`src/rtl/sync_pkg.sv`:
```
// Shared limits and helpers for the sync_filter_nff input synchroniser.
package sync_pkg;

   localparam int MIN_STAGES = 2;
   localparam int MIN_FILTER = 1;

   // A FILTER of 1 or 2 still needs one counter bit.
   function automatic int cnt_width(input int filter);
      return (filter <= 2) ? 1 : $clog2(filter);
   endfunction

endpackage

```
`src/rtl/sync_filter_bit.sv`:
```
// One input bit: synchroniser chain, persistence counter, filtered value and edge pulses.
module sync_filter_bit
   import sync_pkg::*;
#(
   parameter int   STAGES  = 2,
   parameter int   FILTER  = 4,
   parameter logic RST_BIT = 1'b0
) (
   input  logic clk,
   input  logic rst,
   input  logic ena,
   input  logic raw,
   output logic value,
   output logic rise,
   output logic fall,
   output logic accept
);

   localparam int CW = cnt_width(FILTER);
   localparam logic [CW-1:0] CNT_LAST = CW'(FILTER - 1);

   logic [STAGES-1:0] sync_p0;
   logic [CW-1:0]     cnt;
   logic              s;

   // Synchroniser stage: shifts regardless of ena so the chain never holds stale data.
   always_ff @(posedge clk or posedge rst) begin
      if (rst) begin
         sync_p0 <= {STAGES{RST_BIT}};
      end else begin
         sync_p0 <= {sync_p0[STAGES-2:0], raw};
      end
   end

   assign s      = sync_p0[STAGES-1];
   assign accept = ena && (s != value) && (cnt == CNT_LAST);

   // Filter stage: a difference must persist for FILTER consecutive enabled edges.
   always_ff @(posedge clk or posedge rst) begin
      if (rst) begin
         cnt   <= '0;
         value <= RST_BIT;
         rise  <= 1'b0;
         fall  <= 1'b0;
      end else begin
         rise <= 1'b0;
         fall <= 1'b0;
         if (!ena || (s == value)) begin
            cnt <= '0;
         end else if (cnt == CNT_LAST) begin
            cnt   <= '0;
            value <= s;
            rise  <= s;
            fall  <= ~s;
         end else begin
            cnt <= cnt + CW'(1);
         end
      end
   end

endmodule

```
`src/rtl/sync_filter_nff.sv`:
```
// Multi-bit boundary synchroniser with per-bit glitch filter and registered edge flags.
module sync_filter_nff
   import sync_pkg::*;
#(
   parameter int               WIDTH   = 8,
   parameter int               STAGES  = 2,
   parameter int               FILTER  = 4,
   parameter logic [WIDTH-1:0] RST_VAL = '0
) (
   input  logic             clk,
   input  logic             rst,
   input  logic             ena,
   input  logic [WIDTH-1:0] data_in,
   output logic [WIDTH-1:0] data_out,
   output logic [WIDTH-1:0] rise,
   output logic [WIDTH-1:0] fall,
   output logic             changed
);

   if (STAGES < MIN_STAGES) begin : g_bad_stages
      $error("sync_filter_nff: STAGES must be at least %0d", MIN_STAGES);
   end
   if (FILTER < MIN_FILTER) begin : g_bad_filter
      $error("sync_filter_nff: FILTER must be at least %0d", MIN_FILTER);
   end

   logic [WIDTH-1:0] accept;

   for (genvar i = 0; i < WIDTH; i++) begin : g_bit
      sync_filter_bit #(
         .STAGES  (STAGES),
         .FILTER  (FILTER),
         .RST_BIT (RST_VAL[i])
      ) u_bit (
         .clk    (clk),
         .rst    (rst),
         .ena    (ena),
         .raw    (data_in[i]),
         .value  (data_out[i]),
         .rise   (rise[i]),
         .fall   (fall[i]),
         .accept (accept[i])
      );
   end

   // Registered from the per-bit acceptance so it lines up with rise/fall.
   always_ff @(posedge clk or posedge rst) begin
      if (rst) begin
         changed <= 1'b0;
      end else begin
         changed <= |accept;
      end
   end

endmodule

```
`config.mk`:
```
export PLATFORM = ihp-sg13g2
export DESIGN_NAME = sync_filter_nff
export DESIGN_NICKNAME = d
export VERILOG_FILES = /design/src/rtl/sync_pkg.sv /design/src/rtl/sync_filter_bit.sv /design/src/rtl/sync_filter_nff.sv
export SDC_FILE = /design/constraint.sdc
export NUM_CORES = 1
export LEC_CHECK = 0
export ABC_AREA = 1
export BUFFER_PORTS_ARGS = -buffer_cell sg13g2_buf_2
export CAP_MARGIN = 20
export CORE_MARGIN = 24
export CORE_UTILIZATION = 54
export CTS_CLUSTER_DIAMETER = 100
export DETAILED_ROUTE_END_ITERATION = 8
export GPL_ROUTABILITY_DRIVEN = 0
export PLACE_DENSITY_LB_ADDON = 0.3
export SYNTH_ARGS = -nofsm -noshare
export SYNTH_HDL_FRONTEND = slang
export SYNTH_SLANG_ARGS = --single-unit
```
`constraint.sdc`:
```
create_clock -name clk -period 2.4 [get_ports clk]
set_input_delay 0.72 -clock clk [delete_from_list [all_inputs] [get_ports clk]]
set_output_delay 0.72 -clock clk [all_outputs]
set_load 0.01 [all_outputs]
```
### After elaboration in Yosys (flattened, before gate mapping)

Index checks and enable logic that the tools add are counted.

* bits in writable memories: 0
* bits of input ports: 11
* output and inout bits: 25
* memories: 0
* memory bits (read-only): 0
* register bits after elaboration: 57
* logic and storage cells: 171
* latch bits: 0

* muxes and demuxes: 48
* add/sub/neg operators: 8
* div/mod/pow operators: 0
* bitwise logic cells: 16
* $mul: 0
* equal/unequal tests: 24
* shifts and indexed selects: 0
* magnitude comparators: 0
* reduce and logical (&&, ||, !) cells: 34

Operators by type and width (count)
* two-way mux 1 bit: 32
* two-way mux 2 bit: 16
* adder 2 x 1 -> 2 bit (second input constant): 8
* equality test 2 bit (second input constant): 8
* logical AND 1 bit: 16
* NOT 1 bit: 16
* AND reduction 2 bit: 8
* equality test 1 bit: 8
* logical OR 1 bit: 8
* inequality test 1 bit: 8
* OR reduction 8 bit: 1
* logical NOT 1 bit: 1

### Depth between registers and ports, before layout

Gate-level depths: netlist of run 1.

* depth in word-level cells: 4
* depth in mapped cells: 7
* gate-level depth less buffers: 7

### By module

Synthesis of run 1 repeated with hierarchy kept, for this count alone.

* cells, all modules: 216
* area total of the unflattened synthesis: 4102.4 um^2

Modules (own cells, without submodules)
* sync_filter_bit: area an instance 491.7 um^2, cells an instance 25, seq. area each 342.9 um^2, instances 8
* sync_filter_nff: area an instance 168.7 um^2, cells an instance 16, seq. area each 49.0 um^2, instances 1

### Worst setup path after synthesis of run 1

No wires, ideal clock.

* path kind: input to register
* start point: input ena
* end point: register changed
* path slack: 1.230 ns
* buffers on the path: 0
* cell stages on the path: 6
* arrival: 1.054 ns
* setup time: 0.116 ns
* required time: 2.284 ns
* path through: inv_8 a21oi_2 nand3_1 nand2_1 nor2_1 nand2_1

* word-level cells in the longest chain between the ends: 3
* elaborated cells between the ends (all ways): 17
* classes of those cells: 17 x reduce/logical

RTL lines
* start, declared: RTL line sync_filter_nff.sv:12 `input logic ena,`
* logical AND 1 bit (2 in a row): RTL line sync_filter_bit.sv:36 `assign accept = ena && (s != value) && (cnt == CNT_LAST);`
* OR reduction 8 bit (*): RTL line sync_filter_nff.sv:51 `changed <= |accept;`
* end signal, assigned: RTL line sync_filter_nff.sv:51
* end, declared: RTL line sync_filter_nff.sv:17 `output logic changed`

Mark *: on every way between the ends. The rest lies on a longest branch, timed or not.
A chain may end at the register's enable or synchronous reset.

### Worst setup path after layout of run 1

* start point: register g_bit[7].u_bit.value
* end point: output data_out[7]

RTL lines
* start, declared: RTL line sync_filter_bit.sv:13 `output logic value,`
* start signal, assigned: RTL line sync_filter_bit.sv:52 `value <= s;`
* end, declared: RTL line sync_filter_nff.sv:14 `output logic [WIDTH-1:0] data_out,`

No word-level cell between the ends.

==> impl_metrics.prom, run 1 <==
# TYPE chip_impl_metric gauge
chip_impl_info{name="outcome",value="finished, violations left"} 1
chip_impl_info{name="failed_checks",value="fanout limit"} 1
chip_impl_metric{name="cts_setup_buffers",unit=""} 0
chip_impl_metric{name="overflow",unit=""} 0
chip_impl_metric{name="synth_cell_types",unit=""} 12
chip_impl_metric{name="vdd.ir_drop.worst",unit="mV"} 2.06
chip_impl_metric{name="cts_inserted_buffers",unit=""} 17
chip_impl_metric{name="wl_metal4",unit="um"} 31
chip_impl_metric{name="clock.fmax",unit="MHz"} 729
chip_impl_metric{name="finalMaxSlewViolations",unit=""} 0
chip_impl_metric{name="effective_utilization_at_floorplan",unit=""} 0.581
chip_impl_metric{name="crit_path_max_incr_delay",unit="ns"} 0.22
chip_impl_metric{name="routed-wl-metal3",unit="mm"} 2.13
chip_impl_info{name="setup.worst_path.start",value="g_bit[7].u_bit.value"} 1
chip_impl_info{name="criticalPathCategory",value="reg -> out"} 1
chip_impl_metric{name="ant_nets",unit=""} 0
chip_impl_metric{name="cts_sinks",unit=""} 57
chip_impl_metric{name="r2r_slack",unit="ns"} 1.62
chip_impl_metric{name="final-setup-viol-count",unit=""} 0
chip_impl_metric{name="synth.cell_area",unit="mm2"} 0.00392
chip_impl_metric{name="fanout_violations",unit=""} 1
chip_impl_metric{name="groute.usage.overall",unit=""} 0.0465
chip_impl_metric{name="report.power.total",unit="uW"} 2160
chip_impl_metric{name="num_io_pins",unit=""} 36
chip_impl_metric{name="postSynthCellCount",unit=""} 203
chip_impl_metric{name="synthesis.area_per_instance",unit="um2"} 19.3
chip_impl_metric{name="floorplan.rows",unit=""} 21
chip_impl_metric{name="detail_route.wl_per_cell",unit="um"} 21.3
chip_impl_metric{name="holdBufCountCts",unit=""} 0
chip_impl_metric{name="ctsHtreeMaxLevel",unit=""} 4
chip_impl_metric{name="ys.warnings.count",unit=""} 1
chip_impl_metric{name="drcViolationCount",unit=""} 0
chip_impl_metric{name="yosys.area.top_type_share",unit=""} 0.712
chip_impl_metric{name="grt_antenna_before_repair",unit=""} 0
chip_impl_metric{name="post-dp-hpwl",unit="mm"} 4.01
chip_impl_metric{name="timing.hold.worst_path_depth",unit=""} 0
chip_impl_metric{name="setup-tns-final",unit="ns"} 0
chip_impl_info{name="crit_slowest_cell",value="dfrbpq_1"} 1
chip_impl_metric{name="detailroute.via_count",unit=""} 1290
chip_impl_metric{name="static-leakage-power",unit="uW"} 0.168
chip_impl_metric{name="n_tap_cell",unit=""} 0
chip_impl_metric{name="final_period_minus_worst_setup_slack",unit="ns"} 1.37
chip_impl_info{name="synth.top_cells.by_area",value="dfrbpq_1, nor2_1, nand2_1"} 1
chip_impl_info{name="critPathTopFamily",value="flip-flops"} 1
chip_impl_metric{name="drt-total-wl",unit="mm"} 5.25
chip_impl_metric{name="drive_gt1_frac",unit=""} 0.247
chip_impl_info{name="cp-start-kind",value="register"} 1
chip_impl_metric{name="num_antenna_cells",unit=""} 0
chip_impl_info{name="tritoncts",value="done"} 1
chip_impl_metric{name="design.core.area",unit="mm2"} 0.00674
chip_impl_info{name="setup_repair_after_global_routing_missed_its_margin",value="false"} 1
chip_impl_metric{name="max_slew_margin",unit=""} 0.912
chip_impl_metric{name="power_density",unit="mW/mm2"} 474
chip_impl_info{name="reg2reg_to",value="g_bit[6].u_bit.value"} 1
chip_impl_metric{name="metal2Wirelength",unit="mm"} 3.09
chip_impl_metric{name="skew",unit="ns"} 0.00201
chip_impl_info{name="worst_hold_startpoint",value="g_bit[7].u_bit.sync_p0[0]"} 1
chip_impl_metric{name="postSynthRegisterBits",unit=""} 57
chip_impl_info{name="hold_path_class",value="reg -> reg"} 1
chip_impl_metric{name="dieWidth",unit="um"} 133
chip_impl_metric{name="worst_ep_arrival_time",unit="ns"} 0.65
chip_impl_metric{name="cp_max_fo",unit=""} 3
chip_impl_info{name="clock-root-buffer",value="buf_4"} 1
chip_impl_metric{name="area_delta_synth_final",unit="%"} 16.3
chip_impl_metric{name="drt_first_iter_violations",unit=""} 91
chip_impl_metric{name="detailed_router_iteration_count_before_antenna_repair",unit=""} 4
chip_impl_metric{name="placement.io_buffers",unit=""} 35
chip_impl_metric{name="worstMarginPinSlew",unit="ns"} 0.221
chip_impl_metric{name="max_cap_viol_count",unit=""} 0
chip_impl_metric{name="cts-root-to-sink-buffers",unit=""} 2
chip_impl_metric{name="grt_pass1_wl",unit="mm"} 8.59
chip_impl_metric{name="maximum_number_of_pins_on_one_net_before_global_route_repair",unit=""} 17
chip_impl_info{name="regToRegStartpoint",value="g_bit[6].u_bit.value"} 1
chip_impl_metric{name="synth.yosys.seq_area_share",unit=""} 0.713
chip_impl_metric{name="worstPathRequired",unit="ns"} 1.68
chip_impl_info{name="worstPathCellList",value="buf_2"} 1
chip_impl_metric{name="worst_path_buf_inv",unit=""} 1
chip_impl_metric{name="design.final.nets",unit=""} 253
chip_impl_metric{name="clock_pin_slew_on_the_worst_setup_and_hold_paths",unit="ns"} 0.03
chip_impl_info{name="hold_path_end",value="g_bit[7].u_bit.sync_p0[1]"} 1
chip_impl_info{name="setup_crit_end_kind",value="output pin"} 1
chip_impl_info{name="area_leader_netlist",value="dfrbpq_1"} 1
chip_impl_metric{name="die-area",unit="mm2"} 0.0177
chip_impl_metric{name="vias_in_the_first_global_route",unit=""} 1370
chip_impl_metric{name="die_h",unit="um"} 133
chip_impl_metric{name="vias_per_cell",unit=""} 5.22
chip_impl_info{name="routed.top_layer",value="Metal4"} 1
chip_impl_metric{name="worst_r2r_path_depth",unit=""} 5
chip_impl_metric{name="insertion_delay",unit="ns"} 0.32
chip_impl_metric{name="finalHoldViolations",unit=""} 0
chip_impl_metric{name="post-route-period-util",unit=""} 0.572
chip_impl_metric{name="synth_nets",unit=""} 214
chip_impl_metric{name="cts_resized",unit=""} 0
==> layout make-up <==
type,count,area [um2]
Clock buffer,17,392
Timing Repair Buffer,44,383
Fill cell,304,2190
Multi-Input combinational cell,95,793
Clock inverter,7,38.1
Inverter,27,160
Sequential cell,57,2790
==> synth_stat cells, drive strengths merged <==
cell type / number
dfrbpq: 57
nor2: 34
nand2: 29
inv: 27
buf: 24
a21oi: 15
nor3: 9
nand3: 7
nor2b: 1
==> through the flow <==
stage | hold WS [ns] | utilization | instances | setup WS, ns | area (um2)
6_report | 0.193 | 0.676 | 247 | 1.03 | 4560
5_1_grt | 0.194 | 0.676 | 247 | 0.974 | 4560
4_1_cts | 0.193 | 0.676 | 247 | 1.01 | 4560
3_5_place_dp | 0.185 | 0.612 | 223 | 0.855 | 4130
3_3_place_gp | 0.184 | 0.612 | 223 | 0.882 | 4130
2_1_floorplan | 0.184 | - | 203 | 0.473 | 3920
==> flip-flops by register name (all words and copies together), names as in the netlist <==
name                 count
g_bit.u_bit.sync_p0     16
g_bit.u_bit.value        8
g_bit.u_bit.fall         8
changed                  1
g_bit.u_bit.cnt         16
g_bit.u_bit.rise         8
==> worst max path at each step <==
stage	cells past startpoint	to	slack (ns)
global route	1	data_out[7]	0.97
global placement	4	g_bit[6].u_bit.sync_p0[1]	0.88
CTS	1	data_out[7]	1.01
finish	1	data_out[7]	1.03
detailed placement	4	g_bit[6].u_bit.sync_p0[0]	0.86
floorplan	1	changed	0.47
==> power by group <==
part | switching, uW | internal (uW)
Clock | 262 | 509
Sequential | 16.6 | 1310
Combinational | 39.7 | 25.8
==> logic make-up after synthesis <==
family / Yosys count / synth area share
AOI/OAI and AO/OA: 15 / 0.0444
DFF: 57 / 0.713
buffers and inverters: 51 / 0.0852
and+or+nand+nor: 80 / 0.158
==> per-layer routing <==
layer | global-route usage | vias to the layer above
Metal1 | - | 737
Metal2 | 0.121 | 543
Metal3 | 0.0704 | 10
Metal4 | 0 | 0
Metal5 | 0 | -
==> layout by cell type, fill, tap and decap left out <==
cell type	synthesis	layout
buf_8	0	16
a21oi_1	8	8
nand2_1	29	29
nor2b_1	1	1
nand3_1	7	7
a21oi_2	7	7
buf_1	24	9
nor3_1	8	8
buf_4	0	1
dfrbpq_1	57	57
nor3_2	1	1
buf_2	0	35
inv_8	1	1
nor2_1	34	34
inv_1	26	33
Note: power is estimated with default switching activity, not from simulation.
==> run 2, diff against run 1 <==
ABC_AREA = 0   (was 1)
CORE_UTILIZATION = 49   (was 54)
clock period = 1.2 ns   (was 2.4 ns; I/O delays follow)
==> impl_metrics.prom, run 2 <==
# TYPE chip_impl_metric gauge
chip_impl_metric{name="setup-tns-final",unit="ns"} 0
chip_impl_metric{name="power.net_switching",unit="uW"} 738
chip_impl_metric{name="grt_antenna_before_repair",unit=""} 0
chip_impl_info{name="layout_top_registers",value="g_bit.u_bit.cnt x16, g_bit.u_bit.sync_p0 x16"} 1
chip_impl_metric{name="detailroute.via_count",unit=""} 1205
chip_impl_info{name="failed_checks",value="fanout limit"} 1
chip_impl_info{name="area_leader_netlist",value="dfrbpq_1"} 1
chip_impl_info{name="outcome",value="finished, violations left"} 1
chip_impl_metric{name="drive_gt1_frac",unit=""} 0.259
chip_impl_info{name="synth-main-ff-cell",value="dfrbpq_1"} 1
chip_impl_metric{name="clock.fmax",unit="MHz"} 971
chip_impl_info{name="layout.cells.most_common",value="dfrbpq_1"} 1
chip_impl_metric{name="max_slew_margin",unit=""} 0.913
chip_impl_info{name="hold_path_class",value="in -> reg"} 1
chip_impl_info{name="setup_repair_after_global_routing_missed_its_margin",value="false"} 1
chip_impl_metric{name="sequential_group_share_of_total_power",unit=""} 0.608
chip_impl_metric{name="placement.io_buffers",unit=""} 35
chip_impl_metric{name="vdd.ir_drop.worst",unit="mV"} 6.33
chip_impl_metric{name="cts_resized",unit=""} 0
chip_impl_metric{name="worst_path_buf_inv",unit=""} 1
chip_impl_metric{name="static-leakage-power",unit="uW"} 0.230
chip_impl_info{name="synth_comb_area_leader",value="simple AND/OR/NAND/NOR gates"} 1
chip_impl_metric{name="drt-total-wl",unit="mm"} 5.43
chip_impl_info{name="most_frequently_used_cell_type_in_the_post_synthesis_netlist",value="dfrbpq_1"} 1
chip_impl_metric{name="internal-power",unit="uW"} 3880
chip_impl_metric{name="yosys.area.top_type_share",unit=""} 0.707
chip_impl_metric{name="maximum_number_of_pins_on_one_net_before_global_route_repair",unit=""} 17
chip_impl_metric{name="p_sw_frac",unit=""} 0.160
chip_impl_metric{name="cp_max_fo",unit=""} 5
chip_impl_metric{name="synth_nets",unit=""} 183
chip_impl_metric{name="cts_inserted_buffers",unit=""} 17
chip_impl_metric{name="synth_cell_types",unit=""} 17
chip_impl_info{name="critPathTopFamily",value="flip-flops"} 1
chip_impl_metric{name="grt_pass1_wl",unit="mm"} 8.78
chip_impl_metric{name="final_period_minus_worst_setup_slack",unit="ns"} 1.03
chip_impl_metric{name="design.core.area",unit="mm2"} 0.00780
chip_impl_info{name="setup_crit_end_kind",value="output pin"} 1
chip_impl_metric{name="synth.cell_area",unit="mm2"} 0.00395
chip_impl_metric{name="vias_in_the_first_global_route",unit=""} 1325
chip_impl_metric{name="clock_pin_slew_on_the_worst_setup_and_hold_paths",unit="ns"} 0.03
chip_impl_info{name="yosys-top-cells-count",value="dfrbpq_1, buf_1, nor2_1"} 1
chip_impl_metric{name="die_h",unit="um"} 138
chip_impl_metric{name="postSynthCellCount",unit=""} 172
chip_impl_metric{name="cts_sinks",unit=""} 57
chip_impl_metric{name="overflow",unit=""} 0
chip_impl_metric{name="synthesis.area_per_instance",unit="um2"} 23.0
chip_impl_metric{name="detail_route.wl_per_cell",unit="um"} 24.7
chip_impl_metric{name="vias_per_cell",unit=""} 5.48
chip_impl_info{name="layout.cells.most_common_list",value="dfrbpq_1, buf_2, nor2_1, buf_8, and3_1"} 1
chip_impl_metric{name="dpl.cell_count",unit=""} 196
chip_impl_metric{name="num_antenna_cells",unit=""} 0
chip_impl_info{name="cp-start-kind",value="register"} 1
chip_impl_metric{name="synth_simple_gate_area_frac",unit=""} 0.131
chip_impl_metric{name="fanout_violations",unit=""} 1
chip_impl_metric{name="worstPathRequired",unit="ns"} 0.84
chip_impl_metric{name="finish.instance_area",unit="mm2"} 0.00462
chip_impl_metric{name="groute.usage.overall",unit=""} 0.0448
chip_impl_metric{name="placed_cell_area",unit="mm2"} 0.00419
chip_impl_metric{name="drt_first_iter_violations",unit=""} 53
chip_impl_metric{name="max_cap_viol_count",unit=""} 0
chip_impl_info{name="clock-root-buffer",value="buf_4"} 1
chip_impl_metric{name="area_delta_synth_final",unit="%"} 17.0
chip_impl_metric{name="design.final.nets",unit=""} 226
chip_impl_metric{name="post-route-period-util",unit=""} 0.858
chip_impl_metric{name="synth-xor-area-share",unit=""} 0.0588
chip_impl_metric{name="finalHoldViolations",unit=""} 0
chip_impl_info{name="synth.top_cells.by_area",value="dfrbpq_1, and3_1, buf_1"} 1
chip_impl_info{name="tritoncts",value="done"} 1
chip_impl_metric{name="detailed_router_iteration_count_before_antenna_repair",unit=""} 4
chip_impl_metric{name="n_tap_cell",unit=""} 0
chip_impl_metric{name="worstMarginPinSlew",unit="ns"} 0.219
chip_impl_metric{name="holdBufCountCts",unit=""} 0
chip_impl_info{name="worstPathCellList",value="buf_2"} 1
chip_impl_info{name="criticalPathCategory",value="reg -> out"} 1
chip_impl_metric{name="postSynthRegisterBits",unit=""} 57
chip_impl_metric{name="cts_setup_buffers",unit=""} 0
chip_impl_metric{name="insertion_delay",unit="ns"} 0.33
chip_impl_metric{name="clock_power_share",unit=""} 0.337
chip_impl_metric{name="power_density",unit="mW/mm2"} 999
chip_impl_metric{name="synth.yosys.seq_area_share",unit=""} 0.707
chip_impl_metric{name="worst_ep_arrival_time",unit="ns"} 0.67
chip_impl_metric{name="layout.cells.non_filler",unit=""} 220
chip_impl_metric{name="die-area",unit="mm2"} 0.0190
chip_impl_metric{name="ys.warnings.count",unit=""} 1
chip_impl_metric{name="post-dp-hpwl",unit="mm"} 4.08
chip_impl_metric{name="dieWidth",unit="um"} 138
chip_impl_metric{name="floorplan.rows",unit=""} 23
chip_impl_metric{name="num_io_pins",unit=""} 36
chip_impl_metric{name="power.combinational.fraction",unit=""} 0.055
chip_impl_metric{name="cts-root-to-sink-buffers",unit=""} 2
chip_impl_metric{name="finalMaxSlewViolations",unit=""} 0
chip_impl_metric{name="ant_nets",unit=""} 0
chip_impl_metric{name="crit_path_max_incr_delay",unit="ns"} 0.23
chip_impl_metric{name="compound_cell_area_share_of_the_yosys_netlist",unit=""} 0.0197
chip_impl_metric{name="drcViolationCount",unit=""} 0
chip_impl_metric{name="ctsHtreeMaxLevel",unit=""} 4
chip_impl_metric{name="skew",unit="ns"} 0.00258
chip_impl_metric{name="effective_utilization_at_floorplan",unit=""} 0.506
chip_impl_metric{name="finish.utilization",unit=""} 0.592
chip_impl_info{name="crit_slowest_cell",value="dfrbpq_1"} 1
chip_impl_metric{name="final-setup-viol-count",unit=""} 0
chip_impl_metric{name="synth.mux.area_fraction",unit=""} 0.0230
-- run 2: worst reg2reg max path: stages, from the launching register on --
cell	delay (ns)
dfrbpq_1	0.20
xor2_1	0.20
and3_1	0.17
a21o_1	0.07
-- run 2: final timing paths --
check | from | end | slack (ns) | cells past startpoint
worst max-delay path | g_bit[3].u_bit.value | data_out[3] | 0.17 | 1
worst min-delay path | data_in[1] | g_bit[1].u_bit.sync_p0[0] | 0.12 | 1
worst max register to register | g_bit[4].u_bit.value | g_bit[4].u_bit.value | 0.45 | 3
worst min register to register | g_bit[2].u_bit.sync_p0[0] | g_bit[2].u_bit.sync_p0[1] | 0.19 | 0
max in group asynchronous | rst | g_bit[3].u_bit.cnt[0] | 0.60 | 4
min in group asynchronous | rst | g_bit[0].u_bit.cnt[0] | 0.31 | 2
-- run 2: routing by layer --
metal | vias up | routed length [um] | track usage
Metal2 | 514 | 3250 | 0.121
Metal4 | 0 | 16 | 0
Metal3 | 8 | 2160 | 0.0650
Metal1 | 683 | - | -
Metal5 | - | 0 | 0
-- run 2: area by class of cell --
cell class / count / area (um2)
clock inverters: 7 / 38.1
flip-flops and latches: 57 / 2790
fillers: 387 / 3180
multi-input cells: 86 / 918
clock buffers: 17 / 392
inverters: 3 / 18.1
repair buffers: 50 / 463
-- run 2: cell families (layout without fill, tap and decap cells) --
logic type,count (synthesis),in the layout
compound gates,7,7
xor+xnor,16,16
buf+inv,29,77
flops,57,57
mux,5,5
simple gates,58,58
-- run 2: through the flow --
stage	hold WS (ns)	worst slack, ns	total power [uW]
6_report	0.117	0.170	4620
5_1_grt	0.0753	0.104	4790
3_5_place_dp	0.184	0.113	3090
2_1_floorplan	0.184	0.141	2990
3_3_place_gp	0.184	0.146	3070
4_1_cts	0.104	0.152	4660
-- run 2: power groups by stage --
stage	Clock [uW]	Sequential [uW]	Combinational, uW
after CTS	1590	2810	261
after global routing	1690	2820	288
after floorplan	0	2810	184
final	1560	2810	253
after global placement	0	2820	249
after detailed placement	0	2830	259
